File: src/rtl/sar_adc_scan.sv
// Multi-channel SAR ADC scan controller: settles the analog mux, runs successive-approximation
// trials against an external comparator, optionally averages, and streams results out.
module sar_adc_scan #(
    parameter int unsigned RESOLUTION    = 12,
    parameter int unsigned CHANNELS      = 4,
    parameter int unsigned BIT_CYCLES    = 4,
    parameter int unsigned SETTLE_CYCLES = 16,
    parameter int unsigned AVG_LOG2      = 0,
    localparam int unsigned CH_W         = (CHANNELS > 1) ? $clog2(CHANNELS) : 1
) (
    input  logic                  clk_i,
    input  logic                  rst_i,
    input  logic                  start_i,
    input  logic                  continuous_i,
    input  logic [CHANNELS-1:0]   chan_en_i,
    input  logic                  comp_i,
    output logic [RESOLUTION-1:0] dac_o,
    output logic [CH_W-1:0]       mux_o,
    output logic                  busy_o,
    output logic [RESOLUTION-1:0] data_o,
    output logic [CH_W-1:0]       chan_o,
    output logic                  valid_o,
    input  logic                  ready_i
);

    localparam int unsigned CNT_MAX = (SETTLE_CYCLES > BIT_CYCLES) ? SETTLE_CYCLES : BIT_CYCLES;
    localparam int unsigned CNT_W   = $clog2(CNT_MAX);
    localparam int unsigned BIT_W   = $clog2(RESOLUTION);
    localparam int unsigned AVG_W   = AVG_LOG2 + 1;
    localparam int unsigned NCONV   = 1 << AVG_LOG2;
    localparam int unsigned ACC_W   = RESOLUTION + AVG_LOG2;

    localparam logic [1:0] ST_IDLE    = 2'd0;
    localparam logic [1:0] ST_SETTLE  = 2'd1;
    localparam logic [1:0] ST_CONVERT = 2'd2;
    localparam logic [1:0] ST_OUTPUT  = 2'd3;

    logic [1:0]            r_state;
    logic [CHANNELS-1:0]   r_mask;
    logic [CH_W-1:0]       r_mux;
    logic [CNT_W-1:0]      r_cnt;
    logic [BIT_W-1:0]      r_bit;
    logic [RESOLUTION-1:0] r_code;
    logic [AVG_W-1:0]      r_avg;
    logic [ACC_W-1:0]      r_acc;
    logic [RESOLUTION-1:0] r_data;
    logic [CH_W-1:0]       r_chan;

    logic                  w_low_found;
    logic [CH_W-1:0]       w_low_ch;
    logic                  w_next_found;
    logic [CH_W-1:0]       w_next_ch;
    logic [RESOLUTION-1:0] w_trial;
    logic [RESOLUTION-1:0] w_decided;
    logic [ACC_W-1:0]      w_sum;

    // Lowest enabled channel of the live mask, and next enabled channel above mux in the latched one.
    always_comb begin
        w_low_found  = 1'b0;
        w_low_ch     = '0;
        w_next_found = 1'b0;
        w_next_ch    = '0;
        for (int i = int'(CHANNELS) - 1; i >= 0; i--) begin
            if (chan_en_i[i]) begin
                w_low_found = 1'b1;
                w_low_ch    = CH_W'(i);
            end
            if (r_mask[i] && (i > int'(r_mux))) begin
                w_next_found = 1'b1;
                w_next_ch    = CH_W'(i);
            end
        end
    end

    always_comb begin
        w_trial   = RESOLUTION'(1) << r_bit;
        w_decided = comp_i ? (r_code | w_trial) : r_code;
        w_sum     = r_acc + ACC_W'(w_decided);
    end

    always_ff @(posedge clk_i) begin
        if (rst_i) begin
            r_state <= ST_IDLE;
            r_mask  <= '0;
            r_mux   <= '0;
            r_cnt   <= '0;
            r_bit   <= '0;
            r_code  <= '0;
            r_avg   <= '0;
            r_acc   <= '0;
            r_data  <= '0;
            r_chan  <= '0;
        end else begin
            case (r_state)
                ST_IDLE: begin
                    if (start_i && w_low_found) begin
                        r_mask  <= chan_en_i;
                        r_mux   <= w_low_ch;
                        r_cnt   <= CNT_W'(SETTLE_CYCLES - 1);
                        r_state <= ST_SETTLE;
                    end
                end
                ST_SETTLE: begin
                    if (r_cnt == '0) begin
                        r_cnt   <= CNT_W'(BIT_CYCLES - 1);
                        r_bit   <= BIT_W'(RESOLUTION - 1);
                        r_code  <= '0;
                        r_acc   <= '0;
                        r_avg   <= '0;
                        r_state <= ST_CONVERT;
                    end else begin
                        r_cnt <= r_cnt - CNT_W'(1);
                    end
                end
                ST_CONVERT: begin
                    if (r_cnt != '0) begin
                        r_cnt <= r_cnt - CNT_W'(1);
                    end else begin
                        r_cnt <= CNT_W'(BIT_CYCLES - 1);
                        if (r_bit != '0) begin
                            r_code <= w_decided;
                            r_bit  <= r_bit - BIT_W'(1);
                        end else begin
                            // LSB decided: fold the finished code in, start the next conversion.
                            r_acc  <= w_sum;
                            r_code <= '0;
                            r_bit  <= BIT_W'(RESOLUTION - 1);
                            if (r_avg == AVG_W'(NCONV - 1)) begin
                                r_data  <= RESOLUTION'(w_sum >> AVG_LOG2);
                                r_chan  <= r_mux;
                                r_state <= ST_OUTPUT;
                            end else begin
                                r_avg <= r_avg + AVG_W'(1);
                            end
                        end
                    end
                end
                ST_OUTPUT: begin
                    if (ready_i) begin
                        r_cnt <= CNT_W'(SETTLE_CYCLES - 1);
                        if (w_next_found) begin
                            r_mux   <= w_next_ch;
                            r_state <= ST_SETTLE;
                        end else if (continuous_i && w_low_found) begin
                            r_mask  <= chan_en_i;
                            r_mux   <= w_low_ch;
                            r_state <= ST_SETTLE;
                        end else begin
                            r_state <= ST_IDLE;
                        end
                    end
                end
                default: r_state <= ST_IDLE;
            endcase
        end
    end

    assign dac_o   = (r_state == ST_CONVERT) ? (r_code | w_trial) : '0;
    assign mux_o   = r_mux;
    assign busy_o  = (r_state != ST_IDLE);
    assign valid_o = (r_state == ST_OUTPUT);
    assign data_o  = r_data;
    assign chan_o  = r_chan;

endmodule

File: config.mk
export PLATFORM = asap7
export DESIGN_NAME = sar_adc_scan
export DESIGN_NICKNAME = d
export VERILOG_FILES = /design/src/rtl/sar_adc_scan.sv
export SDC_FILE = /design/constraint.sdc
export NUM_CORES = 1
export LEC_CHECK = 0
export BUFFER_PORTS_ARGS = -buffer_cell BUFx4_ASAP7_75t_R
export CAP_MARGIN = 20
export CORE_UTILIZATION = 60
export CORNER = WC
export DETAILED_ROUTE_END_ITERATION = 6
export PLACE_DENSITY = 0.89
export SLEW_MARGIN = 20
export SYNTH_ARGS = -nofsm -noshare
export SYNTH_HDL_FRONTEND = slang
export SYNTH_SLANG_ARGS = --single-unit
File: constraint.sdc
# times in ps, capacitances in fF
create_clock -name clk_i -period 820 [get_ports clk_i]
set_clock_uncertainty 15 [all_clocks]
set_input_delay 0 -clock clk_i [delete_from_list [all_inputs] [get_ports clk_i]]
set_output_delay 0 -clock clk_i [all_outputs]
set_load 3 [all_outputs]
# --- Yosys cells after proc, flatten, opt, wreduce, memory -nomap -nowiden ---
# Cells that the tools add are included.
totals:
  ff_bits: 55
  in_bits: 10
  out_inout_bits: 30
  wordCells: 109
op_classes:
  n_addsub: 4
  order_cmp: 3
  n_eq_ne: 12
  shifts: 1
  n_mux: 56
  n_bitwise: 4
  n_reduce_logical: 19
op_table:
  columns: ["cell", "n"]
  rows:
  - ["two-way mux 12 bit", 7]
  - ["case mux 12 bit (2 select lines)", 2]
  - ["two-way mux 4 bit", 11]
  - ["two-way mux 2 bit", 17]
  - ["case mux 4 bit (2 select lines)", 2]
  - ["case mux 4 bit (4 select lines)", 1]
  - ["two-way mux 1 bit", 13]
  - ["adder 12 bit", 1]
  - ["inequality test 2 bit (second input constant)", 6]
  - ["bitwise OR 12 bit", 1]
  - ["AND reduction 4 bit", 3]
  - ["left shift 1 x 4 -> 12 bit (first input constant)", 1]
  - ["case mux 2 bit (4 select lines)", 1]
  - ["nonzero test 4 bit", 2]
  - ["subtractor 4 x 1 -> 4 bit (second input constant)", 2]
  - ["AND reduction 6 bit", 1]
  - ["nonzero test 2 bit", 3]
  - ["logical AND 1 bit", 5]
  - ["AND reduction 5 bit", 1]
  - ["equality test 2 bit (second input constant)", 2]
  - ["greater-than comparator 2 bit (first input constant)", 2]
  - ["zero test 4 bit", 1]
  - ["inequality test 2 x 1 -> 1 bit (second input constant)", 2]
  - ["case mux 2 bit (2 select lines)", 1]
  - ["other kinds (9)", 11]

# --- Logic depth before layout (Yosys ltp) ---
# Gate-level depths: netlist of the first run.
depth:
  ltp_word: 9
  depth_mapped: 12
  mapped_depth_nobuf: 11

# --- Worst setup path before layout of the first run ---
# No wires, ideal clock.
synth_timing:
  path_kind: "reg-to-reg"
  start: "register r_bit[1]"
  end: "register r_acc[8]"
  setup_time_ps: 28.7
  arrival_ps: 625.4
  required_ps: 776.3
  slack_ps: 150.9
  stages_incl_launch_ff: 13
  n_path_buf: 1
  synth_period_minus_slack_ps: 669.1
  path_cell_list: "DFFHQNx1 BUFx3 NAND2x1 OA21x2 NOR2x1 FAx1 OR4x2 AO31x2 AO22x1 AO32x1 XOR2x2 AND3x1 AO21x1"
synth_via:
  elab_chain_cells: 7
  elab_cells_between_ends: 10
  cone_classes: "add/sub (1); eq/ne (1); shift (1); mux (4); bitwise (1); reduce/logical (2)"
synth_rtl:
  columns: ["element", "line", "rtl"]
  rows:
  - ["from (decl)", "42", "logic [BIT_W-1:0] r_bit;"]
  - ["from (signal assigned)", "106", "r_bit <= BIT_W'(RESOLUTION - 1);"]
  - ["from (signal assigned)", "122", "r_bit <= r_bit - BIT_W'(1);"]
  - ["from (signal assigned)", "127", "r_bit <= BIT_W'(RESOLUTION - 1);"]
  - ["left shift 1 x 4 -> 12 bit", "76", "w_trial = RESOLUTION'(1) << r_bit;"]
  - ["bitwise OR 12 bit", "77", "w_decided = comp_i ? (r_code | w_trial) : r_code;"]
  - ["two-way mux 12 bit", "77", null]
  - ["adder 12 bit", "78", "w_sum = r_acc + ACC_W'(w_decided);"]
  - ["two-way mux 12 bit", "120", "if (r_bit != '0) begin"]
  - ["two-way mux 12 bit", "116", "if (r_cnt != '0) begin"]
  - ["case mux 12 bit (2 select lines)", "94", "case (r_state)"]
  - ["to (signal assigned)", "125", "r_acc <= w_sum;"]
  - ["to (decl)", "45", "logic [ACC_W-1:0] r_acc;"]
# Parallel ways exist; a longest one is shown, timed or not. The select of a mux whose other input is x is not followed.
# A chain may end at the register's enable or synchronous reset.

# --- Worst setup path after layout of the first run ---
# Same ends and word-level chain as after synthesis.

==> qor_table.md, run 1 <==
| Step | Quantity | This run |
|:---|:---|:---|
| die | Placement Rows | 33 |
| logic synthesis | Average size of a mapped cell | 0.126 um2 |
| timing | Final worst hold slack | 6.76 ps |
| cts | Clk sinks | 53 |
| die | Total die area | 125 um2 |
| logic synthesis | Cell types occupying the most area after synthesis | DFFHQNx1_ASAP7_75t_R (31%), OA21x2_ASAP7_75t_R (6.3%), NOR2x1_ASAP7_75t_R (4.8%) |
| setup path | Maximum fanout encountered on the critical timing path | 11 |
| route | Remaining antenna violation count | 0 |
| pwr | Clock network fraction of design power | 17.8% |
| place | Post-detailed-placement half-perimeter wirelength | 728 um |
| cells and area | Area growth from synthesis to final layout | 12.8% |
| global route | Global-route wire length before repair | 1.58 mm |
| pwr | PD cells | 3940 nW/um2 |
| run | Number of maximum-capacitance violations | 0 |
| timing | Final critical path time including I/O delays and setup | 720 ps |
| cts | Gates resized, CTS repair | 0 |
| pwr | Switching component of the power | 86.9 uW |
| setup path | Crit path largest cell delay | 150 ps |
| timing | Number of setup violations in the final report | 0 |
| cells and area | Ratio of cells with drive above 1 in the final layout | 39.2% |
| die | Die height | 11.2 um |
| cts | Clock insertion delay at the later pin of the skew report | 92 ps |
| logic synthesis | Synthesis Warnings | 1 |
| setup path | Cell occurring most often along the worst timing path | INVx1_ASAP7_75t_R |
| timing | Pins Over Slew Limit | 0 |
| setup path | Launching element type of the critical path | flop |
| route | Number of vias per cell | 7.26 |
| logic synthesis | Flip-flop and latch count after synthesis | 53 |
| setup path | Data arrival time of the critical path | 777 ps |
| logic synthesis | Main flop type after synthesis | DFFHQNx1_ASAP7_75t_R |
| timing | Hold Vio Cnt, Final | 0 |
| cts | Post-CTS clock slew at the launch and capture registers of the worst setup and hold paths | 80 ps |
| route | Via count | 3752 |
| cells and area | Number of inserted diodes | 0 |
| timing | Remaining max-slew budget at the tightest pin | 26.8% |
| pwr | Cell internal power dissipation | 137 uW |
| die | Std-Cell Core Area | 81.3 um2 |
| route | Remaining design rule violation count | 0 |
| pwr | Switching fraction of total power | 38.7% |
| logic synthesis | Sequential fraction of the synthesis area | 30.5% |
| die | I/O Pins | 40 |
| logic synthesis | Netlist cell types | 44 |
| hold path | Classification of the worst-slack hold path | in -> reg |
| logic synthesis | Nets in the synthesized netlist | 414 |
| place | Count of buffers from port buffering | 39 |
| setup path | Setup CP Type | reg -> reg |
| cells and area | Final #Nets | 461 |
| cts | Buffers inserted during post-CTS setup optimization | 0 |
| timing | Total Negative Setup Slacks | 0 ps |
| die | Starting density of the core | 62.2% |
| route | Number of detailed-routing iterations run before antenna repair | 4 |
| setup path | Cell at the slowest stage of the critical path | DFFHQNx1_ASAP7_75t_R |
| timing | Worst Max-Slew Pin Slew | 234 ps |
| logic synthesis | Area share of the largest cell type after synthesis | 30.5% |
| timing | Setup repair after global routing missed its margin | false |
| cts | TritonCTS clock tree | done |
| cts | Cts bufs inserted | 5 |
| global route | Vias in the first global route | 3398 |
| logic synthesis | Post-synthesis instance area | 50.6 um2 |
| pwr | Static leakage | 0.806 uW |
| global route | Largest net degree at the start of global routing | 18 |
| logic synthesis | Largest area contributor in the netlist | DFFHQNx1_ASAP7_75t_R |
| route | Wire length reported by the detailed router | 965 um |
| setup path | Ordered list of cells on the worst path | INVx1, OA31x2, INVx1, FAx1, OR4x2, AO31x2, AO22x1, AO32x1, XOR2x2, AND3x1, AO21x1 |
| logic synthesis | Number of standard cells after synthesis | 403 |
| timing | Tcrit/Tclk final | 87.9% |
| cts | CTS Root Cell | BUFx2_ASAP7_75t_R |
| pwr | Combinational fraction of design power | 44.2% |
| route | Routed WL per cell | 1.87 um |
| outcome | Result of the run | complete, no violations |
| route | Number of DRC markers in iteration 0 | 89 |
| pwr | Share of power burned in registers | 38.0% |
| setup path | Required time worst endpoint | 877 ps |
| logic synthesis | Async set or reset register ratio after synthesis | 0% |
| cts | Post-CTS Hold Buffers | 19 |
| global route | Overall global routing resource usage | 9.65% |
| cts | Bufs on Longest Clock Path | 2 |
| global route | Total grt overflow | 0 |
| cts | H-tree levels | 2 |
| die | Die Span X | 11.2 um |
| timing | Timing-limited maximum frequency | 1.39 GHz |
| pwr | Worst ir drop on vdd | 1.62 mV |
| setup path | Endpoint kind of the worst setup timing path | flop |
| place | Routability Congestion | 0.585 |
[power by group through the flow]
stage | Combinational (uW) | Clock [uW] | Sequential (uW)
6_report | 99.4 | 39.9 | 85.3
5_1_grt | 103 | 41.7 | 86.0
4_1_cts | 98.0 | 40.0 | 85.2
3_5_place_dp | 94.1 | 0 | 87.7
3_3_place_gp | 92.7 | 0 | 87.5
2_1_floorplan | 91.4 | 0 | 84.0
[placed cells by master, fill, tap and decap left out, drive strengths merged]
cell type | synthesis | final
BUF | 23 | 70
DFFHQN | 53 | 53
INV | 50 | 51
OA21 | 31 | 31
NOR2 | 28 | 28
NAND2 | 26 | 26
AO21 | 25 | 25
AND3 | 16 | 16
OAI21 | 13 | 13
AOI21 | 12 | 12
OR3 | 12 | 12
AND2 | 12 | 12
OR2 | 12 | 12
OR4 | 11 | 11
XOR2 | 10 | 10
OA211 | 10 | 10
AO22 | 10 | 10
XNOR2 | 8 | 8
AO221 | 7 | 7
MAJ | 6 | 6
OAI22 | 5 | 5
NAND3 | 3 | 3
AND4 | 3 | 3
AO32 | 3 | 3
AO211 | 3 | 3
OA31 | 2 | 2
OR5 | 2 | 2
OA22 | 2 | 2
AOI221 | 2 | 2
AO31 | 1 | 1
AND5 | 1 | 1
FA | 1 | 1
[registers in the layout (all words and copies together), names as in the netlist]
register and flops:
chan_o 2, data_o 12, mux_o 2, r_acc 12, r_bit 4, r_cnt 4
r_code 12, r_mask 3, r_state 2
[worst paths after layout]
check / startpoint / to / slack, ps / cells past startpoint
worst max-delay path: r_bit[1] / r_acc[8] / 100 / 11
worst min-delay path: ready_i / r_state[1] / 7 / 6
worst max register to register: r_bit[1] / r_acc[8] / 100 / 11
worst min register to register: data_o[3] / data_o[3] / 59 / 1
[through the flow]
stage                     std cells  area (um2)  power, uW  worst slack, ps  util [%]
final                           517        57.1        225             99.5      70.2
after global routing            517        57.1        231             83.1      70.2
after CTS                       516        57.0        223              104      70.1
after detailed placement        489        54.5        182              122      67.0
after global placement          489        54.5        180              139      67.0
after floorplan                 403        50.6        175              151         -
[final cells by class]
cell class	count	area, um2
fill	388	24.3
multi-input combinational	277	30.6
clock buffer	7	1.01
clock inverter	1	0.117
sequential	53	15.5
inverter	50	2.26
tap	66	1.92
timing repair buffer	63	5.73
[cell usage after synthesis, types with 11 or more instances]
master,instances
NOR2x1_ASAP7_75t_R,28
AOI21x1_ASAP7_75t_R,12
AND3x1_ASAP7_75t_R,16
INVx1_ASAP7_75t_R,48
BUFx2_ASAP7_75t_R,14
DFFHQNx1_ASAP7_75t_R,53
AO21x1_ASAP7_75t_R,25
OA21x2_ASAP7_75t_R,31
OR3x1_ASAP7_75t_R,12
AND2x2_ASAP7_75t_R,12
NAND2x1_ASAP7_75t_R,25
OR2x2_ASAP7_75t_R,11
OAI21x1_ASAP7_75t_R,13
[worst max-delay path, delay by kind of cell, from the launching register on]
family	cells	cell delay (ps)
simple gates	2	116
compound gates	5	213
fa+ha+maj	1	50
flops	1	150
xor+xnor	1	60
buf+inv	2	94
[kinds of logic after synthesis]
logic type               Yosys count  share of synthesized area [%]
AND/OR/NAND/NOR                  126                           23.1
AO/OA/AOI/OAI                    126                           29.6
adder cells (fa/ha/maj)            7                           1.96
XOR/XNOR                          18                           5.76
buffers and inverters             73                           9.05
flip-flops                        53                           30.5
[routing by layer]
layer	global-route usage (%)	routed length (um)	share of wire [%]
M2	22.1	361	37
M3	19.7	475	49
M6	0	0	0
M4	2.63	103	11
M5	2.29	25	2.6
M7	0	0	0
No activity file was read; power rests on OpenSTA's default activity.
==> run 2: changes to the inputs <==
--- a/config.mk
+++ b/config.mk
@@ -6,11 +6,12 @@
 export NUM_CORES = 1
 export LEC_CHECK = 0
 export BUFFER_PORTS_ARGS = -buffer_cell BUFx4_ASAP7_75t_R
-export CAP_MARGIN = 20
-export CORE_UTILIZATION = 60
+export CELL_PAD_IN_SITES_DETAIL_PLACEMENT = 0
+export CELL_PAD_IN_SITES_GLOBAL_PLACEMENT = 1
+export CORE_UTILIZATION = 47
 export CORNER = WC
 export DETAILED_ROUTE_END_ITERATION = 6
-export PLACE_DENSITY = 0.89
+export PLACE_DENSITY = 0.88
 export SLEW_MARGIN = 20
 export SYNTH_ARGS = -nofsm -noshare
 export SYNTH_HDL_FRONTEND = slang
==> qor_table.md, run 2 (synthesized netlist as in run 1, its figures left out) <==
| Step | Quantity | This run |
|:---|:---|:---|
| cells and area | Final core utilization | 53.7% |
| cts | Bufs on Longest Clock Path | 2 |
| timing | Setup repair after global routing missed its margin | false |
| route | Remaining antenna violation count | 0 |
| cts | Clk sinks | 53 |
| place | Routability Congestion | 0.560 |
| cts | Cts bufs inserted | 5 |
| route | M2 wire length | 404 um |
| hold path | WHS Path Cells | 6 |
| setup path | Required time worst endpoint | 873 ps |
| cells and area | Most common cell after layout, fill and taps aside | DFFHQNx1_ASAP7_75t_R |
| setup path | Family of cells with the greatest summed delay on the critical path | compound AO/OA/AOI/OAI gates |
| route | Wire length reported by the detailed router | 985 um |
| setup path | End of the worst register-to-register path | r_acc[8] |
| setup path | Setup CP Type | reg -> reg |
| setup path | Cell at the slowest stage of the critical path | DFFHQNx1_ASAP7_75t_R |
| setup path | Crit path largest cell delay | 139 ps |
| cts | H-tree levels | 2 |
| pwr | Static leakage | 0.794 uW |
| die | Die height | 12.4 um |
| timing | Hold Vio Cnt, Final | 0 |
| global route | Overall global routing resource usage | 8.01% |
| place | Count of buffers from port buffering | 39 |
| route | Number of detailed-routing iterations run before antenna repair | 2 |
| route | Wire length on M4 | 89 um |
| cells and area | Final #Nets | 461 |
| cts | Clock insertion delay at the later pin of the skew report | 89 ps |
| die | Starting density of the core | 47.8% |
| die | Total die area | 153 um2 |
| timing | Worst Max-Slew Pin Slew | 221 ps |
| setup path | Ordered list of cells on the worst path | INVx1, OA31x2, INVx1, FAx1, OR4x2, AO31x2, AO22x1, AO32x1, XOR2x2, AND3x1, AO21x1 |
| run | Number of maximum-capacitance violations | 0 |
| route | Number of vias per cell | 7.18 |
| timing | Remaining max-slew budget at the tightest pin | 30.9% |
| setup path | Count of buffer and inverter cells on the critical path | 2 |
| hold path | Endpoint of the worst hold path | mux_o[0] |
| global route | Largest net degree at the start of global routing | 18 |
| global route | Global-route wire length before repair | 1.60 mm |
| cts | Post-CTS clock slew at the launch and capture registers of the worst setup and hold paths | 73 ps |
| setup path | Count of cell instances traversed by the critical path | 11 |
| cells and area | Ratio of cells with drive above 1 in the final layout | 39.2% |
| outcome | Result of the run | complete, no violations |
| setup path | Cell occurring most often along the worst timing path | INVx1_ASAP7_75t_R |
| setup path | Launching element type of the critical path | flop |
| die | Die Span X | 12.4 um |
| setup path | Launch point of the worst reg-to-reg path | r_bit[1] |
| cts | CTS Root Cell | BUFx2_ASAP7_75t_R |
| pwr | PD cells | 3710 nW/um2 |
| die | Placement Rows | 38 |
| cells and area | Area growth from synthesis to final layout | 12.4% |
| timing | Total Negative Setup Slacks | 0 ps |
| place | Worst setup timing slack at the placement stage | 136 ps |
| cells and area | Number of inserted diodes | 0 |
| cts | Gates resized, CTS repair | 0 |
| setup path | Endpoint kind of the worst setup timing path | flop |
| route | Detail Route M3 WL | 464 um |
| timing | Timing-limited maximum frequency | 1.43 GHz |
| die | I/O Pins | 40 |
| timing | Final critical path time including I/O delays and setup | 702 ps |
| setup path | Maximum fanout encountered on the critical timing path | 9 |
| die | Std-Cell Core Area | 106 um2 |
| pwr | Worst ir drop on vdd | 1.65 mV |
| setup path | Data arrival time of the critical path | 755 ps |
| timing | Smallest setup slack after layout | 118 ps |
| route | Routed WL per cell | 1.87 um |
| timing | Tcrit/Tclk final | 85.6% |
| global route | Total grt overflow | 0 |
| timing | Pins Over Slew Limit | 0 |
| route | Via count | 3782 |
| hold path | Hold path startpoint | chan_en_i[0] |
| cts | TritonCTS clock tree | done |
| setup path | Internal reg-to-reg setup slack | 118 ps |
| cells and area | Highest-count cells in the layout ignoring fill and taps | DFFHQNx1_ASAP7_75t_R (53), INVx1_ASAP7_75t_R (48), BUFx4_ASAP7_75t_R (39), OA21x2_ASAP7_75t_R (31), BUFx2_ASAP7_75t_R (30) |
| global route | Vias in the first global route | 3454 |
| setup path | Register-to-Register Path Depth | 11 |
| route | Remaining design rule violation count | 0 |
| timing | Number of setup violations in the final report | 0 |
| route | Number of DRC markers in iteration 0 | 99 |
| place | Post-detailed-placement half-perimeter wirelength | 740 um |
| hold path | Classification of the worst-slack hold path | in -> reg |
-- run 2: changes by cell type in the layout (fill, tap and decap cells not counted) --
cell,previous run,this run
INVx3_ASAP7_75t_R,0,1
INVx6_ASAP7_75t_R,1,0
BUFx2_ASAP7_75t_R,29,30
BUFx10_ASAP7_75t_R,1,0
BUFx4f_ASAP7_75t_R,0,1
BUFx24_ASAP7_75t_R,1,0
-- run 2: worst register-to-register path: stages (launching register included) --
cell and delay, ps:
DFFHQNx1_ASAP7_75t_R 139, INVx1_ASAP7_75t_R 64, OA31x2_ASAP7_75t_R 52, INVx1_ASAP7_75t_R 25, FAx1_ASAP7_75t_R 51, OR4x2_ASAP7_75t_R 79
AO31x2_ASAP7_75t_R 33, AO22x1_ASAP7_75t_R 43, AO32x1_ASAP7_75t_R 57, XOR2x2_ASAP7_75t_R 60, AND3x1_ASAP7_75t_R 37, AO21x1_ASAP7_75t_R 25
-- run 2: where the power goes --
| part | leakage [uW] | total [uW] | switching [uW] | internal [uW] |
|---|---|---|---|---|
| sequential | 0.137 | 85.0 | 10.7 | 74.2 |
| combinational | 0.649 | 99.1 | 55.1 | 43.4 |
| clock | 0.00860 | 26.9 | 18.8 | 8.03 |
| total | 0.794 | 211 | 84.6 | 126 |
-- run 2: how the worst max path moves through the flow --
stage               slack (ps)  endpoint     start
detailed placement         136  r_acc[8]  r_bit[3]
global route               102  r_acc[8]  r_bit[3]
CTS                        122  r_acc[8]  r_bit[1]
global placement           152  r_acc[8]  r_bit[1]
finish                     118  r_acc[8]  r_bit[1]
floorplan                  151  r_acc[8]  r_bit[1]
-- run 2: per-layer routing --
layer	vias up	global-route usage [%]
M7	-	0
M6	0	0
M5	2	1.93
M4	33	2.16
M3	221	15.8
M2	2045	19.2
M1	1481	-
-- run 2: what timing repair did --
action                    CTS  global route
hold endpoints to repair   24             0
setup buffers               0             0
hold buffers               19             0
-- run 2: final cells by class --
| type | count | area [um2] |
|---|---|---|
| inverter | 50 | 2.26 |
| tap | 76 | 2.22 |
| fill | 588 | 49.0 |
| clock buffer | 7 | 0.554 |
| multi-input combinational | 277 | 30.6 |
| timing repair buffer | 63 | 5.73 |
| clock inverter | 1 | 0.0729 |
| sequential | 53 | 15.5 |
-- run 2: stage by stage --
step	cells	hold slack [ps]	instance area [um2]	power (uW)
floorplan	403	13.0	50.6	175
global placement	500	31.2	54.8	181
detailed placement	500	31.8	54.8	182
CTS	527	4.38	56.8	211
global route	527	1.97	56.8	219
finish	527	5.42	56.8	211
==> run 3: changes to the inputs <==
--- a/config.mk
+++ b/config.mk
@@ -8,10 +8,11 @@
 export BUFFER_PORTS_ARGS = -buffer_cell BUFx4_ASAP7_75t_R
 export CELL_PAD_IN_SITES_DETAIL_PLACEMENT = 0
 export CELL_PAD_IN_SITES_GLOBAL_PLACEMENT = 1
+export CORE_MARGIN = 2
 export CORE_UTILIZATION = 47
 export CORNER = WC
 export DETAILED_ROUTE_END_ITERATION = 6
-export PLACE_DENSITY = 0.88
+export PLACE_DENSITY_LB_ADDON = 0.1
 export SLEW_MARGIN = 20
 export SYNTH_ARGS = -nofsm -noshare
 export SYNTH_HDL_FRONTEND = slang
==> qor_table.md, run 3 (synthesized netlist as in run 1, its figures left out) <==
| Step | Quantity | This run |
|:---|:---|:---|
| cells and area | Area growth from synthesis to final layout | 12.7% |
| setup path | Launching element type of the critical path | flop |
| die | I/O Pins | 40 |
| route | Remaining design rule violation count | 0 |
| route | Wire length reported by the detailed router | 1.04 mm |
| pwr | Share of power burned in registers | 40.2% |
| place | Worst setup timing slack at the placement stage | 140 ps |
| global route | Global-route wire length before repair | 1.67 mm |
| setup path | Endpoint kind of the worst setup timing path | flop |
| timing | Number of setup violations in the final report | 0 |
| cells and area | Highest-count cells in the layout ignoring fill and taps | DFFHQNx1_ASAP7_75t_R (53), INVx1_ASAP7_75t_R (48), BUFx4_ASAP7_75t_R (39), BUFx2_ASAP7_75t_R (33), OA21x2_ASAP7_75t_R (31) |
| timing | Setup repair after global routing missed its margin | false |
| pwr | Switching component of the power | 85.5 uW |
| die | Total die area | 207 um2 |
| timing | Worst Max-Slew Pin Slew | 219 ps |
| pwr | PD cells | 3700 nW/um2 |
| global route | Vias in the first global route | 3273 |
| cts | Buffers inserted during post-CTS setup optimization | 0 |
| hold path | Endpoint of the worst hold path | mux_o[1] |
| pwr | Clock network fraction of design power | 12.7% |
| cts | Bufs on Longest Clock Path | 2 |
| pwr | Pwr Total | 211 uW |
| pwr | Cell internal power dissipation | 125 uW |
| route | Number of detailed-routing iterations run before antenna repair | 3 |
| setup path | End of the worst register-to-register path | r_acc[8] |
| route | Routed WL per cell | 1.97 um |
| hold path | Classification of the worst-slack hold path | in -> reg |
| global route | Largest net degree at the start of global routing | 18 |
| place | Post-detailed-placement half-perimeter wirelength | 797 um |
| setup path | Data arrival time of the critical path | 751 ps |
| setup path | Setup CP Type | reg -> reg |
| die | Die height | 14.4 um |
| route | Via count | 3702 |
| timing | Hold Vio Cnt, Final | 0 |
| pwr | Combinational fraction of design power | 47.1% |
| route | Number of DRC markers in iteration 0 | 78 |
| timing | Remaining max-slew budget at the tightest pin | 31.5% |
| hold path | Hold path startpoint | chan_en_i[0] |
| timing | Smallest setup slack after layout | 124 ps |
| route | Number of vias per cell | 7.01 |
| setup path | Required time worst endpoint | 876 ps |
| cells and area | Number of inserted diodes | 0 |
| setup path | Internal reg-to-reg setup slack | 124 ps |
| place | Count of buffers from port buffering | 39 |
| timing | Final critical path time including I/O delays and setup | 696 ps |
| die | Starting density of the core | 49.1% |
| place | Routability Congestion | 0.554 |
| die | Die Span X | 14.4 um |
| cts | Cts bufs inserted | 5 |
| timing | Total Negative Setup Slacks | 0 ps |
| run | Number of maximum-capacitance violations | 0 |
| cts | Clk sinks | 53 |
| die | Placement Rows | 37 |
| cts | Clock insertion delay at the later pin of the skew report | 92 ps |
| die | Std-Cell Core Area | 103 um2 |
| timing | Tcrit/Tclk final | 84.9% |
| timing | Timing-limited maximum frequency | 1.44 GHz |
| hold path | WHS Path Cells | 6 |
| outcome | Result of the run | complete, no violations |
| setup path | Maximum fanout encountered on the critical timing path | 12 |
| pwr | Worst ir drop on vdd | 1.51 mV |
| cts | Post-CTS clock slew at the launch and capture registers of the worst setup and hold paths | 76 ps |
| cts | H-tree levels | 2 |
| cells and area | Ratio of cells with drive above 1 in the final layout | 39.6% |
| cts | CTS Root Cell | BUFx2_ASAP7_75t_R |
| timing | Pins Over Slew Limit | 0 |
| cells and area | Most common cell after layout, fill and taps aside | DFFHQNx1_ASAP7_75t_R |
| global route | Overall global routing resource usage | 6.07% |
| route | Remaining antenna violation count | 0 |
| pwr | Switching fraction of total power | 40.5% |
| pwr | Static leakage | 0.795 uW |
| setup path | Launch point of the worst reg-to-reg path | r_bit[3] |
| setup path | Register-to-Register Path Depth | 11 |
| cells and area | Final #Nets | 464 |
| global route | Total grt overflow | 0 |
| cts | TritonCTS clock tree | done |
-- run 3: cell count changes in the layout (fill, tap and decap cells not counted), sizes merged --
cell	change
BUF	+2
INV	+1
-- run 3: stage by stage --
step                cells  utilization (%)  area (um2)  hold slack, ps
global route          528             55.3        57.0            4.43
floorplan             403                -        50.6            13.0
global placement      498             53.2        54.8            31.6
detailed placement    498             53.2        54.8            32.6
finish                528             55.3        57.0            9.47
CTS                   527             55.2        56.9          0.0563
-- run 3: final cells by class --
class | count | area [um2]
Clock buffer | 6 | 0.437
Clock inverter | 2 | 0.175
Fill cell | 570 | 46.0
Inverter | 50 | 2.26
Multi-Input combinational cell | 277 | 30.6
Sequential cell | 53 | 15.5
Tap cell | 74 | 2.16
Timing Repair Buffer | 66 | 5.95
-- run 3: worst max-delay path by stage --
stage,cells after the start,to,from,slack [ps]
3_5_place_dp,11,r_acc[8],r_bit[3],140
3_3_place_gp,11,r_acc[8],r_bit[3],150
6_report,11,r_acc[8],r_bit[3],124
4_1_cts,11,r_acc[8],r_bit[3],128
2_1_floorplan,12,r_acc[8],r_bit[1],151
5_1_grt,11,r_acc[8],r_bit[3],104
-- run 3: repair_timing --
item,4_1_cts,5_1_grt
hold buffers,21,1
hold endpoints to repair,21,1
gates resized for setup,0,0
-- run 3: critical path, cell delays in order, from the launching register on --
cell and delay [ps]:
DFFHQNx1_ASAP7_75t_R 150, NAND3x1_ASAP7_75t_R 46, OA21x2_ASAP7_75t_R 57, NOR2x1_ASAP7_75t_R 25, FAx1_ASAP7_75t_R 47, OR4x2_ASAP7_75t_R 79, AO31x2_ASAP7_75t_R 33, AO22x1_ASAP7_75t_R 44
AO32x1_ASAP7_75t_R 57, XOR2x2_ASAP7_75t_R 60, AND3x1_ASAP7_75t_R 37, AO21x1_ASAP7_75t_R 25
-- run 3: power by group through the flow --
stage          clock [uW]  combinational, uW  sequential (uW)
2_1_floorplan           0               91.4             84.0
3_3_place_gp            0               94.9             87.3
3_5_place_dp            0               95.1             87.4
4_1_cts              27.4               99.0             84.8
5_1_grt              29.0                104             85.7
6_report             26.7               99.4             84.8
-- run 3: routing by layer --
metal	GRT usage, %	wire length [um]	vias to the layer above
M1	-	-	1487
M2	14.5	453	2009
M3	11.4	468	176
M4	2.07	88	30
M5	1.62	29	0
M6	0	0	0
M7	0	0	-
